### config.mk
export PLATFORM = ihp-sg13g2
export DESIGN_NAME = regfile_write_arbiter_flat
export DESIGN_NICKNAME = d
export VERILOG_FILES = /design/src/rtl/regfile_write_arbiter_if.sv /design/src/rtl/regfile_write_arbiter.sv /design/src/flat_wrapper.sv
export SDC_FILE = /design/constraint.sdc
export NUM_CORES = 1
export LEC_CHECK = 0
export ABC_CLOCK_PERIOD_IN_PS = 1200
export BUFFER_PORTS_ARGS = -buffer_cell sg13g2_buf_4
export CAP_MARGIN = 20
export CORE_UTILIZATION = 47
export CTS_CLUSTER_DIAMETER = 80
export DETAILED_ROUTE_END_ITERATION = 8
export HOLD_SLACK_MARGIN = 0.08
export PLACE_DENSITY = 0.83
export RECOVER_POWER = 25
export SYNTH_ARGS = -nofsm -noshare
export SYNTH_HDL_FRONTEND = slang
export SYNTH_SLANG_ARGS = --single-unit
export TNS_END_PERCENT = 30
### constraint.sdc
create_clock -name CLK -period 1.2 [get_ports CLK]
set_clock_uncertainty 0.15 [all_clocks]
set_input_delay 0.12 -clock CLK [delete_from_list [all_inputs] [get_ports CLK]]
set_output_delay 0.12 -clock CLK [all_outputs]
set_load 0.005 [all_outputs]
### src/rtl/regfile_write_arbiter_if.sv
// Requester-side bundle of the register-file write arbiter: per-requester
// valid/address/value with a one-hot ready, plus the loader's lock handshake.
interface regfile_write_arbiter_if #(
  parameter int NUM_REQ = 3
);
  logic [NUM_REQ-1:0]    req_valid;
  logic [3*NUM_REQ-1:0]  req_address;
  logic [16*NUM_REQ-1:0] req_value;
  logic [NUM_REQ-1:0]    req_ready;
  logic                  lock_req;
  logic                  lock_ack;
  logic                  lock_timeout;

  modport master (
    output req_valid, req_address, req_value, lock_req,
    input  req_ready, lock_ack, lock_timeout
  );

  modport slave (
    input  req_valid, req_address, req_value, lock_req,
    output req_ready, lock_ack, lock_timeout
  );
endinterface

### src/rtl/regfile_write_arbiter.sv
// Round-robin arbiter sharing the single write port of the 8x16 register file
// between loader (0), ALU writeback (1) and memory-load writeback (2).
// The loader may take an exclusive lock, bounded by a watchdog timeout.
module regfile_write_arbiter #(
  parameter int NUM_REQ          = 3,
  parameter int LOCK_TIMEOUT     = 64,
  parameter int ZERO_REG_PROTECT = 0
) (
  input  logic                    CLK,
  input  logic                    RST_N,
  regfile_write_arbiter_if.slave  req,
  output logic                    rf_write,
  output logic [2:0]              rf_write_address,
  output logic [15:0]             rf_write_value,
  output logic [15:0]             write_count
);

  typedef enum logic {ARB = 1'b0, LOCK = 1'b1} state_t;

  // Counter value seen in the last permitted LOCK cycle.
  localparam logic [15:0] LOCK_LAST = 16'(LOCK_TIMEOUT - 1);

  state_t               state, state_next;
  logic [1:0]           ptr, ptr_next;
  logic [15:0]          lock_cnt, lock_cnt_next;
  logic                 relock_block, relock_block_next;
  logic                 lock_timeout_q;
  logic                 timeout_fire;

  logic                 exclusive;
  logic [NUM_REQ-1:0]   eligible;
  logic [NUM_REQ-1:0]   grant;
  logic [1:0]           grant_idx;
  logic [1:0]           cand;
  logic [2:0]           sel_address;
  logic [15:0]          sel_value;
  logic                 forward;

  function automatic logic [1:0] rr_next(input logic [1:0] p);
    return (p == 2'(NUM_REQ - 1)) ? 2'd0 : p + 2'd1;
  endfunction

  // State register: FSM state, round-robin pointer, lock watchdog, sticky flag.
  always_ff @(posedge CLK or negedge RST_N) begin
    // NOTE: clocked state uses non-blocking assignments so every flop samples
    // pre-edge values regardless of statement order.
    if (!RST_N) begin
      state          <= ARB;
      ptr            <= '0;
      lock_cnt       <= '0;
      relock_block   <= 1'b0;
      lock_timeout_q <= 1'b0;
    end else begin
      state        <= state_next;
      ptr          <= ptr_next;
      lock_cnt     <= lock_cnt_next;
      relock_block <= relock_block_next;
      if (timeout_fire) lock_timeout_q <= 1'b1;
    end
  end

  // Next-state logic: lock entry/exit, watchdog and pointer advance.
  always_comb begin
    // NOTE: every combinational output gets a default first, so no path
    // through the block leaves a variable unassigned (no latches).
    state_next        = state;
    ptr_next          = ptr;
    lock_cnt_next     = lock_cnt;
    relock_block_next = relock_block;
    timeout_fire      = 1'b0;

    if (|grant) ptr_next = rr_next(grant_idx);

    unique case (state)
      ARB: begin
        // One low cycle of lock_req re-arms locking after a forced release.
        if (!req.lock_req) relock_block_next = 1'b0;
        if (req.lock_req && !relock_block) begin
          state_next    = LOCK;
          lock_cnt_next = '0;
        end
      end
      LOCK: begin
        if (lock_cnt == LOCK_LAST) begin
          // Watchdog wins even if lock_req drops in this same cycle.
          state_next        = ARB;
          ptr_next          = 2'd1;
          lock_cnt_next     = '0;
          relock_block_next = 1'b1;
          timeout_fire      = 1'b1;
        end else if (!req.lock_req) begin
          state_next    = ARB;
          ptr_next      = 2'd1;
          lock_cnt_next = '0;
        end else begin
          lock_cnt_next = lock_cnt + 16'd1;
        end
      end
      default: state_next = ARB;
    endcase
  end

  // Output logic: eligibility, rotating-priority grant and granted payload.
  always_comb begin
    exclusive = (state == LOCK) || (req.lock_req && !relock_block);
    eligible  = exclusive ? (req.req_valid & NUM_REQ'(1)) : req.req_valid;

    grant     = '0;
    grant_idx = '0;
    cand      = ptr;
    for (int j = 0; j < NUM_REQ; j++) begin
      if (grant == '0 && eligible[cand]) begin
        grant[cand] = 1'b1;
        grant_idx   = cand;
      end
      cand = rr_next(cand);
    end
    if (!RST_N) grant = '0;

    sel_address = '0;
    sel_value   = '0;
    for (int i = 0; i < NUM_REQ; i++) begin
      if (grant[i]) begin
        sel_address = req.req_address[3*i +: 3];
        sel_value   = req.req_value[16*i +: 16];
      end
    end

    // A protected write to r0 is still handshaken, just never forwarded.
    forward = (|grant) && !((ZERO_REG_PROTECT != 0) && (sel_address == 3'd0));
  end

  assign req.req_ready    = grant;
  assign req.lock_ack     = (state == LOCK);
  assign req.lock_timeout = lock_timeout_q;

  // Write path: register the accepted transfer one cycle after the handshake.
  always_ff @(posedge CLK or negedge RST_N) begin
    if (!RST_N) begin
      rf_write         <= 1'b0;
      rf_write_address <= '0;
      rf_write_value   <= '0;
      write_count      <= '0;
    end else begin
      rf_write <= 1'b0;
      if (forward) begin
        rf_write         <= 1'b1;
        rf_write_address <= sel_address;
        rf_write_value   <= sel_value;
        if (write_count != 16'hFFFF) write_count <= write_count + 16'd1;
      end
    end
  end

endmodule

### src/flat_wrapper.sv
// flat-port wrapper written by rule: the top's interface ports become plain ports
module regfile_write_arbiter_flat 
#(
  parameter int NUM_REQ          = 3,
  parameter int LOCK_TIMEOUT     = 64,
  parameter int ZERO_REG_PROTECT = 0
)
  (CLK, RST_N, rf_write, rf_write_address, rf_write_value, write_count, req_req_valid, req_req_address, req_req_value, req_lock_req, req_req_ready, req_lock_ack, req_lock_timeout);
  regfile_write_arbiter_if #(.NUM_REQ(NUM_REQ)) req_i ();
  input  logic CLK;
  input  logic RST_N;
  output logic rf_write;
  output logic [2:0] rf_write_address;
  output logic [15:0] rf_write_value;
  output logic [15:0] write_count;
  input wire logic [$bits(req_i.req_valid)-1:0] req_req_valid;
  input wire logic [$bits(req_i.req_address)-1:0] req_req_address;
  input wire logic [$bits(req_i.req_value)-1:0] req_req_value;
  input wire logic [$bits(req_i.lock_req)-1:0] req_lock_req;
  output wire logic [$bits(req_i.req_ready)-1:0] req_req_ready;
  output wire logic [$bits(req_i.lock_ack)-1:0] req_lock_ack;
  output wire logic [$bits(req_i.lock_timeout)-1:0] req_lock_timeout;
  assign req_i.req_valid = req_req_valid;
  assign req_i.req_address = req_req_address;
  assign req_i.req_value = req_req_value;
  assign req_i.lock_req = req_lock_req;
  assign req_req_ready = req_i.req_ready;
  assign req_lock_ack = req_i.lock_ack;
  assign req_lock_timeout = req_i.lock_timeout;
  regfile_write_arbiter #(.NUM_REQ(NUM_REQ), .LOCK_TIMEOUT(LOCK_TIMEOUT), .ZERO_REG_PROTECT(ZERO_REG_PROTECT)) u_core (.CLK(CLK), .RST_N(RST_N), .req(req_i), .rf_write(rf_write), .rf_write_address(rf_write_address), .rf_write_value(rf_write_value), .write_count(write_count));
endmodule
==> flow_summary_export.csv, run 1 <==
group,metric,value,unit
outcome,status,"finished with violations",
outcome,violations,"max-fanout violations, negative setup slack",
sta,tightest_slew,0.2899,ns
yosys,yosysUniqueCellTypes,32,
global_routing,grt_overflow_total,0,
floorplan,taps,0,
clock_network,htreeDepth,4,
floorplan,die-area,20720,um^2
sta,rsz0062_at_grt,"true",
yosys,synth.net_count,412,
route,wl_metal4,4.951,mm
route,dr.pass1.iters,5,
sta,period_share,137.5,%
place,place.gp.congestion,0.4854,
sta,max-slew-margin-rel,88.44,%
final_layout,antenna_cells,0,
route,vias,4868,
route,wl_metal3,10.98,mm
floorplan,fp.dieH,143.9,um
clock_network,cts-root-buf,"buf_4",
yosys,ys_warn_count,1,
final_layout,multi_input_area,2627,um^2
final_layout,layout.nets,691,
final_layout,fin_area,10010,um^2
route,ant_nets,0,
global_routing,grt_max_degree,17,
sta,report.final.hold_viol_count,0,
place,dp_hpwl,11.44,mm
global_routing,grt.total_usage,15.17,%
setup_path,critPathRequiredTime,1.20,ns
final_layout,final_common_cell,"buf_4",
sta,setup_slack,-0.4502,ns
setup_path,worstReg2RegEnd,"u_core.rf_write_address[2]",
clock_network,cts_sinks,57,
min_path,hp-start,"u_core.write_count[5]",
pwr,leakage,0.2305,uW
setup_path,timing.rr.start,"u_core.ptr[1]",
setup_path,endpoint,"u_core.rf_write_address[2]",
sta,setup_violations,61,
final_layout,final_cell_mix,"buf_4 (105), buf_1 (77), dlygate4sd3_1 (59)",
route,drt-metal2-wl,11.02,mm
final_layout,area_growth,79.54,%
yosys,syn_area,5577,um^2
min_path,hp-class,"flop to flop",
global_routing,antenna_found_initial,0,
final_layout,drive_above_1_share,35.88,%
route,drc,0,
clock_network,clkTransAtPathRegs,0.04,ns
place,dpl-instance-area,7791,um^2
place,post-place-ws,-0.2338,ns
sta,slew_viol_final,0,
floorplan,core_area,11480,um^2
sta,fmaxAchievable,606.0,MHz
yosys,netlist_instances,349,
sta,period_needed,1.650,ns
setup_path,reg2reg_setup_slack,-0.45,ns
sta,hold_ws,0.1629,ns
final_layout,seqCellArea,2821,um^2
sta,fin_tns_setup,-13.00,ns
clock_network,clk_path_buf_depth,2,
setup_path,start_kind,"flop",
route,wire_per_inst,42.51,um
floorplan,dieWidth,143.9,um
global_routing,grt_pass1_wl,33.70,mm
pwr,power_density,687.9,nW/um^2
run,drv_cap,0,
place,port_buffers,103,
route,routed_wl,27.25,mm
setup_path,worst_ep_arrival_time,1.65,ns
pwr,vdd_ir_drop_max,7.274,mV
route,vias_per_cell,7.594,
route,drt_iter0_drc,752,
global_routing,grt_pass1_vias,4271,
final_layout,utilization,87.22,%
setup_path,end_kind,"flop",
yosys,ys_seq_area_share,50.07,%
clock_network,cts-buffers-inserted,17,
setup_path,startpoint,"u_core.ptr[1]",
clock_network,clk-insertion-delay-late,0.35,ns
yosys,ys_ff_latch,57,
floorplan,pin_count,104,
setup_path,ff2ff_path_depth,7,
setup_path,path_class,"flop to flop",
yosys,syn_avg_cell_area,15.98,um^2
yosys,synth_ff_type,"dfrbpq_1",
sta,drv_fanout,1,
floorplan,initial_utilization,48.58,%
setup_path,worstPathMaxFanout,8,
clock_network,tritoncts,"built",
final_layout,fill_cells,267,
floorplan,rows,28,
==> how the worst min path moves through the flow <==
stage	end	depth (start not counted)
detailed placement	u_core.req.lock_timeout	1
CTS	u_core.rf_write_value[11]	3
floorplan	u_core.lock_cnt[10]	0
global route	u_core.write_count[5]	1
global placement	u_core.req.lock_timeout	1
finish	u_core.write_count[5]	1
==> layout make-up <==
class	count	area share, %
timing repair buffer	282	38.87
clock buffer	25	4.494
inverter	32	1.848
multi-input combinational	238	26.24
clock inverter	7	0.3805
sequential	57	28.18
==> sequential cells by signal, summed over array words and instances (netlist names) <==
signal                   cells
u_core.req.lock_ack          1
u_core.rf_write_value       16
u_core.req.lock_timeout      1
u_core.lock_cnt             16
u_core.rf_write              1
u_core.write_count          16
u_core.ptr                   2
u_core.rf_write_address      3
u_core.relock_block          1
==> cells in the mapped netlist (all sizes together) (9+ instances only) <==
library cell  instances  area, um^2
nor2                 32       239.5
dfrbpq               57        2792
nor4                 10       119.8
nand2                23       166.9
xor2                 11       159.7
a22oi                21       227.8
a21oi                22       199.6
nand3                 9       81.65
a221oi               19       275.8
o21ai                38       344.7
inv                  32       176.0
buf                  22       194.1
==> worst max-delay path: stages, from the launching register on <==
cell,delay (ns)
dfrbpq_2,0.22
and2_1,0.12
nor4_2,0.18
buf_1,0.13
a22oi_1,0.10
and2_2,0.17
buf_8,0.10
a221oi_1,0.28
==> per-layer routing <==
| metal | GRT usage, % | vias to the layer above | share of wire, % |
|---|---|---|---|
| Metal3 | 21.07 | 610 | 40 |
| Metal4 | 3.325 | 51 | 18 |
| Metal5 | 0 | - | 1.1 |
| Metal2 | 38.75 | 2341 | 40 |
| Metal1 | - | 1866 | - |
==> timing repair <==
| item | CTS | global route |
|---|---|---|
| resized for setup | 49 | 50 |
| setup endpoints to repair | 45 | 65 |
| hold buffers | 59 | 0 |
| setup buffers | 19 | 6 |
| pin swaps | 50 | 43 |
| hold endpoints to repair | 31 | 0 |
==> stage by stage <==
step,power (uW),cells
2_1_floorplan,3624,349
3_3_place_gp,4382,526
3_5_place_dp,4436,526
4_1_cts,6337,635
5_1_grt,7048,641
6_report,6889,641
==> logic make-up (layout without fill, tap and decap cells) <==
kind of cell / count (synthesis) / after routing / synth area share (%)
AO/OA/AOI/OAI: 107 / 107 / 20.39
XOR/XNOR: 15 / 15 / 3.904
buffers and inverters: 54 / 346 / 6.637
flip-flops: 57 / 57 / 50.07
multiplexers: 1 / 1 / 0.3254
AND/OR/NAND/NOR: 115 / 115 / 18.68
==> where the power goes <==
| group | total, uW | switching, uW | internal, uW |
|---|---|---|---|
| Clock | 1900 | 801 | 1100 |
| Sequential | 3220 | 198 | 3020 |
| Combinational | 1770 | 861 | 908 |
(Power assumes the default switching activity.)
==> run 2, diff against run 1 <==
--- a/config.mk
+++ b/config.mk
@@ -12,7 +12,7 @@
 export CTS_CLUSTER_DIAMETER = 80
 export DETAILED_ROUTE_END_ITERATION = 8
 export HOLD_SLACK_MARGIN = 0.08
-export PLACE_DENSITY = 0.83
+export PLACE_DENSITY_LB_ADDON = 0.15
 export RECOVER_POWER = 25
 export SYNTH_ARGS = -nofsm -noshare
 export SYNTH_HDL_FRONTEND = slang
==> run 2 against run 1 <==
Net effect:
- the run still ends with max-fanout violations, negative setup slack unresolved
- count of clock-buffer cells in the layout decreased by 1
- power decreased by 5.8%
- sequential share of layout area increased by 0.41 points
- critical path type unchanged
- sequential cell count unchanged
- clock power decreased by 8%
- routed wire length decreased by 22%
- critical path depth increased by 1
- critical endpoint is now u_core.rf_write_value[15]
- register-to-register slack got worse by 0.04 ns
==> flow_summary_export.csv, run 2 (synthesis gave the netlist of run 1 again) <==
group,metric,value,unit
global_routing,grt.total_usage,12.62,%
global_routing,antenna_found_initial,0,
final_layout,layout.nets,683,
setup_path,path_class,"flop to flop",
final_layout,final_common_cell,"buf_4",
final_layout,drive_above_1_share,30.54,%
route,ant_nets,0,
place,port_buffers,103,
place,post-place-ws,-0.2251,ns
floorplan,core_area,11480,um^2
sta,setup_violations,79,
setup_path,start_kind,"flop",
floorplan,initial_utilization,48.58,%
global_routing,grt_max_degree,17,
clock_network,cts-buffers-inserted,17,
sta,rsz0062_at_grt,"true",
final_layout,area_growth,76.74,%
sta,fmaxAchievable,592.2,MHz
sta,drv_fanout,1,
clock_network,cts-root-buf,"buf_4",
setup_path,slowest_delay,0.21,ns
clock_network,htreeDepth,4,
setup_path,critPathRequiredTime,1.22,ns
sta,slew_viol_final,0,
setup_path,end_kind,"flop",
clock_network,clk_path_buf_depth,2,
clock_network,clkTransAtPathRegs,0.03,ns
floorplan,dieWidth,143.9,um
sta,period_needed,1.689,ns
pwr,power_density,658.5,nW/um^2
clock_network,clk-insertion-delay-late,0.34,ns
sta,report.final.hold_viol_count,0,
setup_path,cp_slowest_cell,"dfrbpq_2",
place,dp_hpwl,10.53,mm
final_layout,top_regs,"u_core.lock_cnt x16, u_core.rf_write_value x16, u_core.write_count x16",
sta,period_share,140.7,%
floorplan,fp.dieH,143.9,um
global_routing,grt_pass1_wl,28.51,mm
route,routed_wl,21.36,mm
sta,tightest_slew,0.2300,ns
setup_path,worst_ep_arrival_time,1.71,ns
setup_path,path_cells,"or2_1, o21ai_1, buf_1, and2_2, buf_1, buf_1, a22oi_1, a221oi_1",
clock_network,tritoncts,"built",
place,place.gp.congestion,0.4681,
global_routing,grt_pass1_vias,3998,
run,drv_cap,0,
pwr,p_total,6492,uW
final_layout,final_cell_mix,"buf_4 (88), buf_1 (74), dlygate4sd3_1 (62)",
route,drt_iter0_drc,468,
place,dp.cells,522,
sta,max-slew-margin-rel,90.83,%
sta,fin_tns_setup,-14.17,ns
final_layout,instances_no_fill,632,
outcome,violations,"max-fanout violations, negative setup slack",
setup_path,worstPathMaxFanout,4,
floorplan,die-area,20720,um^2
floorplan,pin_count,104,
route,drc,0,
route,vias_per_cell,6.733,
route,wire_per_inst,33.79,um
pwr,leakage,0.2304,uW
setup_path,worst_path_most_repeated_cell,"buf_1",
floorplan,rows,28,
final_layout,antenna_cells,0,
clock_network,cts_sinks,57,
pwr,vdd_ir_drop_max,10.35,mV
sta,setup_slack,-0.4886,ns
min_path,hp-class,"flop to flop",
global_routing,grt_overflow_total,0,
route,vias,4255,
outcome,status,"finished with violations",
floorplan,taps,0,
route,dr.pass1.iters,4,
sta,hold_ws,0.1574,ns
==> run 2: path summary, 6_finish.rpt <==
path,from,end,slack [ns],cells after the start
max,u_core.ptr[1],u_core.rf_write_value[15],-0.49,8
min,u_core.rf_write_address[2],u_core.rf_write_address[2],0.16,2
max reg2reg,u_core.ptr[1],u_core.rf_write_value[15],-0.49,8
min reg2reg,u_core.rf_write_address[2],u_core.rf_write_address[2],0.16,2
max in group asynchronous,RST_N,u_core.write_count[15],-0.05,4
min in group asynchronous,RST_N,u_core.write_count[1],0.57,4
==> run 2: critical path, delay by kind of cell (launching register included) <==
kind                   cells  cell delay, ns
AO/OA/AOI/OAI              3            0.50
buffers and inverters      3            0.40
flip-flops                 1            0.21
AND/OR/NAND/NOR            2            0.27
==> run 2: power breakdown <==
part	internal (uW)	total [uW]	switching, uW
Combinational	881	1600	719
Clock	1090	1740	648
Sequential	3020	3160	138
Total	4990	6490	1510
==> run 2: routing by layer <==
| metal | wire (um) | global-route usage (%) | up-vias |
|---|---|---|---|
| Metal5 | 40 | 0 | - |
| Metal4 | 2071 | 0.8369 | 4 |
| Metal3 | 8641 | 18.00 | 314 |
| Metal2 | 10600 | 33.57 | 2082 |
| Metal1 | - | - | 1855 |
==> run 2: cell type report <==
cell class | count | area [um^2]
repair buffers | 274 | 3799
flip-flops and latches | 57 | 2818
multi-input cells | 238 | 2562
fillers | 300 | 1624
clock buffers | 24 | 442.7
inverters | 32 | 197.8
clock inverters | 7 | 38.10
==> run 2: per-stage QoR <==
| stage | cell area (um^2) | utilization (%) |
|---|---|---|
| finish | 9858 | 85.86 |
| detailed placement | 7715 | 67.19 |
| global placement | 7715 | 67.19 |
| CTS | 9609 | 83.69 |
| global route | 9858 | 85.86 |
| floorplan | 5703 | - |
==> run 2: timing repair <==
| item | 4_1_cts | 5_1_grt |
|---|---|---|
| hold buffers | 62 | 0 |
| pin swaps | 14 | 20 |
| resized for setup | 46 | 39 |
| endpoints found under the setup margin | 43 | 77 |
| endpoints found under the hold margin | 27 | 0 |
| setup buffers | 14 | 5 |
==> run 3, diff against run 2 <==
--- a/config.mk
+++ b/config.mk
@@ -6,11 +6,11 @@
 export NUM_CORES = 1
 export LEC_CHECK = 0
 export ABC_CLOCK_PERIOD_IN_PS = 1200
-export BUFFER_PORTS_ARGS = -buffer_cell sg13g2_buf_4
 export CAP_MARGIN = 20
-export CORE_UTILIZATION = 47
+export CORE_UTILIZATION = 56
 export CTS_CLUSTER_DIAMETER = 80
 export DETAILED_ROUTE_END_ITERATION = 8
+export DONT_BUFFER_PORTS = 1
 export HOLD_SLACK_MARGIN = 0.08
 export PLACE_DENSITY_LB_ADDON = 0.15
 export RECOVER_POWER = 25
==> run 3 against run 2 <==
Net effect:
- the flow finishes with violations (negative hold slack, max-fanout violations, negative setup slack)
- first-iteration DRC count grew 21%
- critical path depth stayed put
- sequential power increased by 2%
- via count fell by 6.0%
- die area fell by 12%
- critical path type is now primary input to flop
- critical endpoint is now u_core.rf_write_value[1]
- largest cell class is now registers
- highest routed layer unchanged
==> flow_summary_export.csv, run 3 (synthesis gave the netlist of run 1 again) <==
group,metric,value,unit
global_routing,grt_pass1_wl,27.14,mm
route,routed_wl,21.03,mm
pwr,p_total,6158,uW
clock_network,clk-insertion-delay-late,0.34,ns
setup_path,start_kind,"primary input",
min_path,hp-class,"primary input to async pin",
route,drc,0,
floorplan,die-area,18170,um^2
pwr,intPower,4659,uW
floorplan,taps,0,
final_layout,layout.nets,576,
floorplan,dieWidth,134.8,um
final_layout,drive_above_1_share,19.96,%
route,ant_nets,0,
floorplan,initial_utilization,57.12,%
global_routing,grt_overflow_total,0,
sta,rsz0062_at_grt,"true",
clock_network,tritoncts,"built",
global_routing,grt.total_usage,13.76,%
clock_network,clk_path_buf_depth,2,
clock_network,cts-buffers-inserted,17,
setup_path,cp_top_family,"buffers and inverters",
floorplan,core_area,9765,um^2
final_layout,final_cell_mix,"buf_1 (71), dlygate4sd3_1 (61), dfrbpq_1 (46)",
setup_path,worstPathMaxFanout,8,
setup_path,slowest_delay,0.41,ns
pwr,vdd_ir_drop_max,7.560,mV
setup_path,critPathRequiredTime,1.20,ns
pwr,power_frac_comb,18.6,%
setup_path,end_kind,"flop",
final_layout,utilization,85.60,%
sta,period_share,141.4,%
setup_path,path_cells,"dlygate4sd3_1, nor2b_2, nor3_1, and2_2, buf_8, buf_8, a22oi_1, a221oi_1",
floorplan,rows,26,
outcome,violations,"negative hold slack, max-fanout violations, negative setup slack",
setup_path,cp_slowest_cell,"dlygate4sd3_1",
pwr,switching_power,1499,uW
sta,report.final.hold_viol_count,57,
sta,setup_violations,51,
sta,slew_viol_final,0,
setup_path,worst_path_most_repeated_cell,"buf_8",
outcome,status,"finished with violations",
sta,hold_ws,-0.2642,ns
pwr,sw_frac_of_total,24.34,%
route,dr.pass1.iters,6,
final_layout,top_regs,"u_core.lock_cnt x16, u_core.rf_write_value x16, u_core.write_count x16",
floorplan,pin_count,104,
clock_network,cts_sinks,57,
sta,drv_fanout,1,
setup_path,worst-path-buf-inv,3,
global_routing,grt_max_degree,61,
route,vias,3998,
sta,max-slew-margin-rel,83.31,%
route,drt_iter0_drc,565,
place,dp_hpwl,9.044,mm
clock_network,cts-root-buf,"buf_4",
floorplan,fp.dieH,134.8,um
sta,fmaxAchievable,589.4,MHz
pwr,leakage,0.1888,uW
final_layout,antenna_cells,0,
final_layout,area_growth,49.87,%
setup_path,path_class,"primary input to flop",
sta,setup_slack,-0.4967,ns
route,wire_per_inst,39.98,um
sta,fin_tns_setup,-15.60,ns
pwr,power_frac_clock,29.3,%
clock_network,htreeDepth,4,
place,dpl-instance-area,6229,um^2
setup_path,worst_ep_arrival_time,1.69,ns
sta,tightest_slew,0.4185,ns
place,port_buffers,0,
route,vias_per_cell,7.601,
global_routing,grt_pass1_vias,3652,
global_routing,antenna_found_initial,0,
place,place.gp.congestion,0.4847,
final_layout,fill_cells,257,
run,drv_cap,0,
sta,period_needed,1.697,ns
final_layout,fin_area,8359,um^2
pwr,seq_power_share,52.1,%
clock_network,clkTransAtPathRegs,0.04,ns
pwr,power_density,736.7,nW/um^2
final_layout,final_common_cell,"buf_1",
run 3: repair_timing:
| item | 4_1_cts | 5_1_grt |
|---|---|---|
| endpoints found under the hold margin | 96 | 70 |
| setup buffers | 20 | 11 |
| pin swaps | 33 | 33 |
| gates cloned | 0 | 0 |
| hold buffers | 60 | 1 |
| endpoints found under the setup margin | 43 | 60 |
| resized for setup | 42 | 30 |
run 3: metal layers:
metal / track usage [%] / wire [um] / vias to the layer above
Metal2: 35.97 / 9252 / 1890
Metal5: 0.2223 / 157 / -
Metal3: 18.71 / 8042 / 440
Metal1: - / - / 1637
Metal4: 2.502 / 3576 / 31
run 3: worst register-to-register path: cells and delay by family (launching register included):
family,cells,stage delay (ns)
and+or+nand+nor,2,0.27
AOI/OAI and AO/OA,3,0.54
DFF,1,0.20
buffers and inverters,3,0.33
run 3: power groups by stage:
stage / sequential, uW / clock [uW] / combinational, uW
after global placement: 3170 / 0 / 739
after detailed placement: 3180 / 0 / 760
final: 3210 / 1800 / 1150
after CTS: 3160 / 1710 / 960
after floorplan: 3200 / 0 / 428
after global routing: 3220 / 1890 / 1230
run 3: final timing paths:
| check | from | to | slack [ns] | cells past startpoint |
|---|---|---|---|---|
| worst max-delay path | req_lock_req | u_core.rf_write_value[1] | -0.50 | 8 |
| worst min-delay path | RST_N | u_core.write_count[5] | -0.26 | 0 |
| worst max register to register | u_core.ptr[1] | u_core.rf_write_value[1] | -0.49 | 8 |
| worst min register to register | u_core.lock_cnt[14] | u_core.lock_cnt[14] | 0.19 | 2 |
| max in group asynchronous | RST_N | u_core.lock_cnt[3] | 1.12 | 0 |
| min in group CLK | req_req_valid[1] | u_core.ptr[1] | 0.11 | 6 |
run 3: final cells by class:
type | instances | area [um^2] | area share, %
repair buffers | 167 | 2313 | 27.68
clock inverters | 7 | 38.10 | 0.4558
flip-flops and latches | 57 | 2812 | 33.64
inverters | 32 | 186.9 | 2.236
multi-input cells | 238 | 2558 | 30.61
clock buffers | 25 | 450.0 | 5.383
run 3: metrics by stage:
| stage | setup WS [ns] | instances |
|---|---|---|
| 2_1_floorplan | -0.1069 | 349 |
| 3_3_place_gp | -0.06170 | 410 |
| 3_5_place_dp | -0.1228 | 410 |
| 4_1_cts | -0.1950 | 522 |
| 5_1_grt | -0.5555 | 526 |
| 6_report | -0.4967 | 526 |
